### config.mk
export PLATFORM = ihp-sg13g2
export DESIGN_NAME = predictor_access_ctrl
export DESIGN_NICKNAME = d
export VERILOG_FILES = /design/src/rtl/predictor_access_ctrl.sv
export SDC_FILE = /design/constraint.sdc
export NUM_CORES = 1
export LEC_CHECK = 0
export ABC_AREA = 1
export BUFFER_PORTS_ARGS = -buffer_cell sg13g2_buf_2
export CAP_MARGIN = 40
export CELL_PAD_IN_SITES_DETAIL_PLACEMENT = 1
export CELL_PAD_IN_SITES_GLOBAL_PLACEMENT = 2
export CORE_MARGIN = 30
export CORE_UTILIZATION = 25
export CTS_CLUSTER_SIZE = 7
export DETAILED_ROUTE_END_ITERATION = 10
export MAX_ROUTING_LAYER = Metal4
export PLACE_DENSITY_LB_ADDON = 0.1
export SLEW_MARGIN = 20
export SYNTH_ARGS = -nofsm -noshare
export SYNTH_HDL_FRONTEND = slang
export SYNTH_SLANG_ARGS = --single-unit
export TNS_END_PERCENT = 100
### constraint.sdc
create_clock -name clk -period 1.16 [get_ports clk]
set_input_delay 0.116 -clock clk [delete_from_list [all_inputs] [get_ports clk]]
set_output_delay 0.116 -clock clk [all_outputs]
set_load 0.03 [all_outputs]
### src/rtl/predictor_access_ctrl.sv
// Shares the branch predictor's single address port between in-order lookups
// and FIFO-buffered updates, with a starvation override for pending updates.
module predictor_access_ctrl #(
  parameter int ADDR_W       = 1,
  parameter int FIFO_DEPTH   = 4,
  parameter int STARVE_LIMIT = 3
) (
  input  logic                          clk,
  input  logic                          rst,
  input  logic                          lk_valid_i,
  input  logic [ADDR_W-1:0]             lk_addr_i,
  output logic                          lk_ready_o,
  output logic                          lk_resp_valid_o,
  output logic                          lk_resp_taken_o,
  input  logic                          up_valid_i,
  input  logic [ADDR_W-1:0]             up_addr_i,
  input  logic                          up_result_i,
  output logic                          up_ready_o,
  output logic [$clog2(FIFO_DEPTH):0]   up_count_o,
  output logic                          pred_cs_o,
  output logic [ADDR_W-1:0]             pred_addr_o,
  output logic                          pred_result_o,
  input  logic                          pred_prediction_i
);

  localparam int PTR_W = $clog2(FIFO_DEPTH);
  localparam int CNT_W = PTR_W + 1;
  localparam int ST_W  = $clog2(STARVE_LIMIT + 1);

  typedef enum logic [1:0] {GRANT_IDLE, GRANT_LOOKUP, GRANT_UPDATE} grant_e;

  typedef struct packed {
    logic [ADDR_W-1:0] addr;
    logic              result;
  } upd_t;

  upd_t             mem_q [FIFO_DEPTH];
  logic [PTR_W-1:0] wr_ptr_q, wr_ptr_d;
  logic [PTR_W-1:0] rd_ptr_q, rd_ptr_d;
  logic [CNT_W-1:0] count_q, count_d;
  logic [ST_W-1:0]  starve_q, starve_d;
  logic             resp_valid_q, resp_valid_d;

  grant_e grant;
  logic   fifo_empty, fifo_full, force_upd, push, pop;
  upd_t   head;

  assign fifo_empty = (count_q == '0);
  assign fifo_full  = (count_q == CNT_W'(FIFO_DEPTH));
  assign force_upd  = fifo_full || (starve_q >= ST_W'(STARVE_LIMIT));
  assign head       = mem_q[rd_ptr_q];

  // Reset blocks every grant so the predictor sees no strobe while rst is high.
  always_comb begin
    grant = GRANT_IDLE;
    if (!rst) begin
      if (force_upd && !fifo_empty) grant = GRANT_UPDATE;
      else if (lk_valid_i)          grant = GRANT_LOOKUP;
      else if (!fifo_empty)         grant = GRANT_UPDATE;
    end
  end

  always_comb begin
    lk_ready_o    = 1'b0;
    pred_cs_o     = 1'b0;
    pred_addr_o   = '0;
    pred_result_o = 1'b0;
    case (grant)
      GRANT_LOOKUP: begin
        lk_ready_o  = 1'b1;
        pred_addr_o = lk_addr_i;
      end
      GRANT_UPDATE: begin
        pred_cs_o     = 1'b1;
        pred_addr_o   = head.addr;
        pred_result_o = head.result;
      end
      default: ;
    endcase
  end

  assign up_ready_o      = !rst && !fifo_full;
  assign up_count_o      = count_q;
  assign push            = up_valid_i && up_ready_o;
  assign pop             = (grant == GRANT_UPDATE);
  assign lk_resp_valid_o = resp_valid_q;
  // The predictor registers its output itself, so the response is a pass-through.
  assign lk_resp_taken_o = resp_valid_q & pred_prediction_i;

  always_comb begin
    wr_ptr_d     = push ? wr_ptr_q + PTR_W'(1) : wr_ptr_q;
    rd_ptr_d     = pop  ? rd_ptr_q + PTR_W'(1) : rd_ptr_q;
    count_d      = count_q + CNT_W'(push) - CNT_W'(pop);
    resp_valid_d = (grant == GRANT_LOOKUP);
    starve_d     = starve_q;
    if (pop || fifo_empty)
      starve_d = '0;
    else if (grant == GRANT_LOOKUP && starve_q < ST_W'(STARVE_LIMIT))
      starve_d = starve_q + ST_W'(1);
  end

  // NOTE: state registers use non-blocking assignments so every flop samples pre-edge values.
  always_ff @(posedge clk) begin
    if (rst) begin
      wr_ptr_q     <= '0;
      rd_ptr_q     <= '0;
      count_q      <= '0;
      starve_q     <= '0;
      resp_valid_q <= 1'b0;
    end else begin
      wr_ptr_q     <= wr_ptr_d;
      rd_ptr_q     <= rd_ptr_d;
      count_q      <= count_d;
      starve_q     <= starve_d;
      resp_valid_q <= resp_valid_d;
    end
  end

  // NOTE: storage is not reset; count_q alone defines which entries are live.
  always_ff @(posedge clk) begin
    if (push) mem_q[wr_ptr_q] <= '{addr: up_addr_i, result: up_result_i};
  end

endmodule

==> results_dict.tcl, run 1 <==
set metrics [dict create \
    worst_pin_slew_ns 0.184 \
    synth.distinct_cells 23 \
    synth_area_per_cell_um2 14.8 \
    powerDensity_mw_per_mm2 934 \
    antenna_found_initial 0 \
    ys_seq_area_frac 0.520 \
    insertion_delay_ns 0.19 \
    gp_congestion 0.644 \
    relSlewSlack 0.927 \
    drc_errors 0 \
    drv_fanout 0 \
    routedLengthmetal2_um 2030 \
    comb_power_share 0.321 \
    port-buffer-count 17 \
    finalHoldWorstSlack_ns 0.163 \
    cts_tree "done" \
    wl_metal3_um 1940 \
    holdPathStages 3 \
    power_mw 2.35 \
    area_delta_synth_final_pct 33.5 \
    die_h_um 147 \
    root_buffer "buf_4" \
    worst_r2r_path_depth 11 \
    wl_per_cell_um 20.7 \
    cellLeakagePower_nw 281 \
    dr.pass1.iters 4 \
    die_x_um 147 \
    fp.coreArea_mm2 0.00719 \
    hp-class "input port to register" \
    fin_worst_skew_ns 0.00296 \
    syn_area_mm2 0.00189 \
    path_max_fanout 3 \
    fin_crit_ns 1.17 \
    pwr-share-seq 0.527 \
    io_pins 18 \
    peakVddDrop_mv 7.36 \
    hold_violations 0 \
    top_layer_used "Metal4" \
    end_kind "primary output" \
    rsz0062_at_grt "yes" \
    avgViaCountPerCell 4.82 \
    ys_ff_latch 20 \
    cts_sinks 20 \
    clk_pin_slew_worst_paths_ns 0.04 \
    yosysWarnings 1 \
    final_util 0.350 \
    path_class "register to primary output" \
    p_sw_frac 0.275 \
    wl_metal4_um 22 \
    internal-power_mw 1.70 \
    dr_total_vias 931 \
    grt_pass1_vias 1026 \
    fin_ws_ns -0.00504 \
    min_period_over_period 1.00 \
    power.share.clock 0.152 \
    maxCapViolCount 0 \
    outcome "finished with violations" \
    cp_data_arrival_time_ns 1.05 \
    violations "negative setup slack" \
    drtAntennaViolNets 0 \
    layout-drive-gt1-share 0.269 \
    max_freq_ghz 0.858 \
    cts_max_level 2 \
    dieArea_mm2 0.0216 \
    report.final.slew_viol_count 0 \
    diodes 0 \
    dr.first_iter.drc_count 29 \
    worstSetupStartpointType "register" \
    nNetsFinal 200 \
    grt_max_degree 7 \
    synth_cells 127 \
    grtUsageTotal 0.0370 \
    placementRows 22 \
    initial_core_util 0.262 \
    p_switching_mw 0.647 \
    overflow 0 \
    cts_buffer_depth 2 \
    grt_pass1_wl_um 6350 \
    cts_buffers 5 \
    fin_tns_setup_ns -0.00504 \
    place_hpwl_um 3160 \
    wl_um 3990 \
    taps 0 \
    worst_ep_required_time_ns 1.04 \
    setup_violations 1 \
]
-- kinds of logic (layout without fill, tap and decap cells) --
family | Yosys count | in the layout | synth area share
other | 1 | 20 | 0.00385
xor gates and xnor gates | 2 | 2 | 0.0154
DFF | 20 | 20 | 0.520
muxes | 1 | 1 | 0.00962
AOI/OAI and AO/OA | 26 | 26 | 0.128
and+or+nand+nor | 54 | 54 | 0.244
buffers and inverters | 23 | 70 | 0.0789
-- state kept, by name, summed over array words and instances (netlist names), named ones only --
name	count
lk_resp_valid_o	1
wr_ptr_q	2
up_count_o	3
mem_q	8
starve_q	2
rd_ptr_q	2
-- power groups by stage --
stage               sequential (mW)  clock [mW]  combinational, mW
floorplan                      1.28           0              0.390
global placement               1.25           0              0.606
detailed placement             1.25           0              0.618
CTS                            1.24       0.374              0.720
global route                   1.25       0.402              0.833
finish                         1.24       0.358              0.754
-- worst max-delay path, stage by stage, from the launching register on --
cell      delay (ns)
dfrbpq_2        0.21
buf_8           0.08
nor2_2          0.07
nand2_2         0.06
o21ai_1         0.05
nand3_1         0.14
o21ai_1         0.11
buf_2           0.14
-- layer usage --
metal / vias up / track usage
Metal1: 533 / -
Metal2: 394 / 0.0579
Metal3: 4 / 0.0495
Metal4: 0 / 0
Metal5: - / -
-- cells in the final DEF (no fill, tap or decap), drive strengths merged --
cell type  synthesis  final
buf                1     48
nand2             27     27
inv               22     22
tiehi              1     20
dfrbpq            20     20
o21ai             16     16
a21oi             10     10
nor2              10     10
nor3               7      7
nand3              4      4
nor2b              3      3
nand2b             2      2
mux2               1      1
xnor2              1      1
xor2               1      1
and3               1      1
-- synthesized netlist by cell type, drive strengths merged --
cell / count / area share
nor2b: 3 / 0.016
and3: 1 / 0.0067
nor2: 10 / 0.042
xor2: 1 / 0.0077
tiehi: 1 / 0.0038
o21ai: 16 / 0.077
dfrbpq: 20 / 0.52
nor3: 7 / 0.038
nand2b: 2 / 0.013
nand3: 4 / 0.019
a21oi: 10 / 0.051
nand2: 27 / 0.11
inv: 22 / 0.066
mux2: 1 / 0.0096
buf: 1 / 0.013
xnor2: 1 / 0.0077
-- layout make-up --
class | count | area (um^2)
Clock buffer | 8 | 94.3
Fill cell | 559 | 4670
Inverter | 22 | 129
Multi-Input combinational cell | 83 | 789
Sequential cell | 20 | 985
Tie cell | 20 | 145
Timing Repair Buffer | 40 | 374
-- per-stage QoR --
stage / area (um^2) / cells / worst slack [ns]
6_report: 2520 / 193 / -0.00504
5_1_grt: 2520 / 193 / -0.107
4_1_cts: 2440 / 189 / -0.0398
3_5_place_dp: 2220 / 170 / 0.0136
3_3_place_gp: 2220 / 170 / 0.0445
2_1_floorplan: 2030 / 146 / -0.0886
-- what timing repair did --
action,CTS,global route
setup buffers,11,6
hold buffers,0,0
endpoints found under the setup margin,3,13
gates resized for setup,5,12
pin swaps,5,6
-- worst paths after layout --
| check | startpoint | endpoint | slack [ns] |
|---|---|---|---|
| worst max register to register | up_count_o[2] | up_count_o[2] | 0.04 |
| worst min-delay path | up_result_i | mem_q[0][0] | 0.16 |
| worst max-delay path | up_count_o[2] | pred_addr_o | -0.005 |
| worst min register to register | mem_q[0][1] | mem_q[0][1] | 0.30 |
Note: power is estimated with default switching activity, not from simulation.
==> inputs of run 2 (changes only) <==
- TNS_END_PERCENT: 100 -> 50
==> run 2 against run 1 <==
Effect of this change:
- the flow still finishes with violations (negative setup slack)
- worst hold slack better by 0.0043 ns
- sequential cell count did not move
- largest power group unchanged
- clock skew is essentially flat
- highest routed layer unchanged
- cell count fell by 2.1%
==> results_dict.tcl, run 2 (synthesis gave the netlist of run 1 again) <==
set metrics [dict create \
    setup_violations 2 \
    cts_buffers 5 \
    cp_data_arrival_time_ns 1.05 \
    clk_pin_slew_worst_paths_ns 0.04 \
    peakVddDrop_mv 7.46 \
    max_freq_ghz 0.859 \
    worst_ep_required_time_ns 1.04 \
    initial_core_util 0.262 \
    die_x_um 147 \
    overflow 0 \
    nFillCells 559 \
    cts_hold_buf 0 \
    report.final.slew_viol_count 0 \
    avgViaCountPerCell 4.93 \
    die_h_um 147 \
    outcome "finished with violations" \
    drv_fanout 0 \
    diodes 0 \
    area_delta_synth_final_pct 30.5 \
    fin_area_mm2 0.00246 \
    layout-drive-gt1-share 0.254 \
    fin_ws_ns -0.00407 \
    wl_per_cell_um 20.9 \
    drtAntennaViolNets 0 \
    path_class "register to primary output" \
    grt_max_degree 7 \
    place_hpwl_um 3160 \
    cts_buffer_depth 2 \
    min_period_over_period 1.00 \
    port-buffer-count 17 \
    power_mw 2.32 \
    fin_worst_skew_ns 0.00325 \
    largest_register_ffs 8 \
    placementRows 22 \
    wl_um 3950 \
    dr_total_vias 932 \
    cts_tree "done" \
    fin_crit_ns 1.16 \
    multi_input_area_um2 782 \
    worst_pin_slew_ns 0.181 \
    maxCapViolCount 0 \
    grt_pass1_vias 1022 \
    layout_common_cells "inv_1, tiehi, buf_1" \
    cts_sinks 20 \
    place_ws_ns 0.0136 \
    fp.coreArea_mm2 0.00719 \
    regMostFlops "mem_q" \
    dr.first_iter.drc_count 39 \
    seqCellArea_um2 985 \
    cts_max_level 2 \
    path_max_fanout 3 \
    end_kind "primary output" \
    hp-class "input port to register" \
    powerDensity_mw_per_mm2 945 \
    hold_violations 0 \
    gp_congestion 0.644 \
    insertion_delay_ns 0.19 \
    placed_area_mm2 0.00222 \
    final_util 0.342 \
    rsz0062_at_grt "yes" \
    drc_errors 0 \
    relSlewSlack 0.928 \
    violations "negative setup slack" \
    grtUsageTotal 0.0368 \
    worstSetupStartpointType "register" \
    io_pins 18 \
    root_buffer "buf_4" \
    grt_pass1_wl_um 6320 \
    dr.pass1.iters 4 \
    dieArea_mm2 0.0216 \
    nNetsFinal 196 \
    taps 0 \
    antenna_found_initial 0 \
    cellLeakagePower_nw 284 \
]
==> run 2: cell count changes in the layout (fill, tap and decap cells not counted) <==
cell    previous run  this run
inv_1             19        20
buf_1             21        19
nor3_1             5         6
buf_2             19        18
buf_8              3         2
inv_2              2         1
nor3_2             2         1
==> run 2: metal layers <==
metal | wire length [um] | share of wire | GRT usage | vias to the layer above
Metal5 | 0 | 0 | - | -
Metal4 | 27 | 0.0068 | 0 | 0
Metal3 | 1950 | 0.49 | 0.0493 | 6
Metal2 | 1970 | 0.50 | 0.0575 | 402
Metal1 | - | - | - | 524
==> run 2: path summary, 6_finish.rpt <==
check / from / to / slack (ns) / depth (start not counted)
worst max-delay path: up_count_o[2] / pred_addr_o / -0.004 / 7
worst max register to register: up_count_o[2] / up_count_o[2] / 0.03 / 11
worst min-delay path: up_result_i / mem_q[1][0] / 0.17 / 3
worst min register to register: mem_q[0][1] / mem_q[0][1] / 0.30 / 2
==> run 2: power breakdown <==
part           internal, mW  total (mW)  switching (mW)
Sequential             1.16        1.24          0.0767
Clock                 0.188       0.357           0.169
Combinational         0.336       0.728           0.392
==> run 2: final cells by class <==
| class | count | area share |
|---|---|---|
| Sequential cell | 20 | 0.400 |
| Timing Repair Buffer | 36 | 0.133 |
| Inverter | 22 | 0.0516 |
| Multi-Input combinational cell | 83 | 0.318 |
| Tie cell | 20 | 0.0590 |
| Clock buffer | 8 | 0.0383 |
==> run 2: metrics by stage <==
stage          TNS (ns)  instances  hold WS [ns]
2_1_floorplan    -0.108        146         0.231
3_3_place_gp          0        170         0.282
3_5_place_dp          0        170         0.286
4_1_cts         -0.0398        188         0.162
5_1_grt          -0.382        189         0.179
6_report       -0.00671        189         0.167
==> run 2: timing repair <==
item	in CTS	in global routing
endpoints found under the setup margin	3	15
setup buffers	10	3
gates resized for setup	6	6
pin swaps	5	4
==> run 2: critical path: stages (launching register included) <==
cell      delay, ns
dfrbpq_2       0.21
buf_8          0.08
nor2_2         0.06
nand2_2        0.06
o21ai_1        0.05
nand3_1        0.14
o21ai_1        0.11
buf_2          0.14
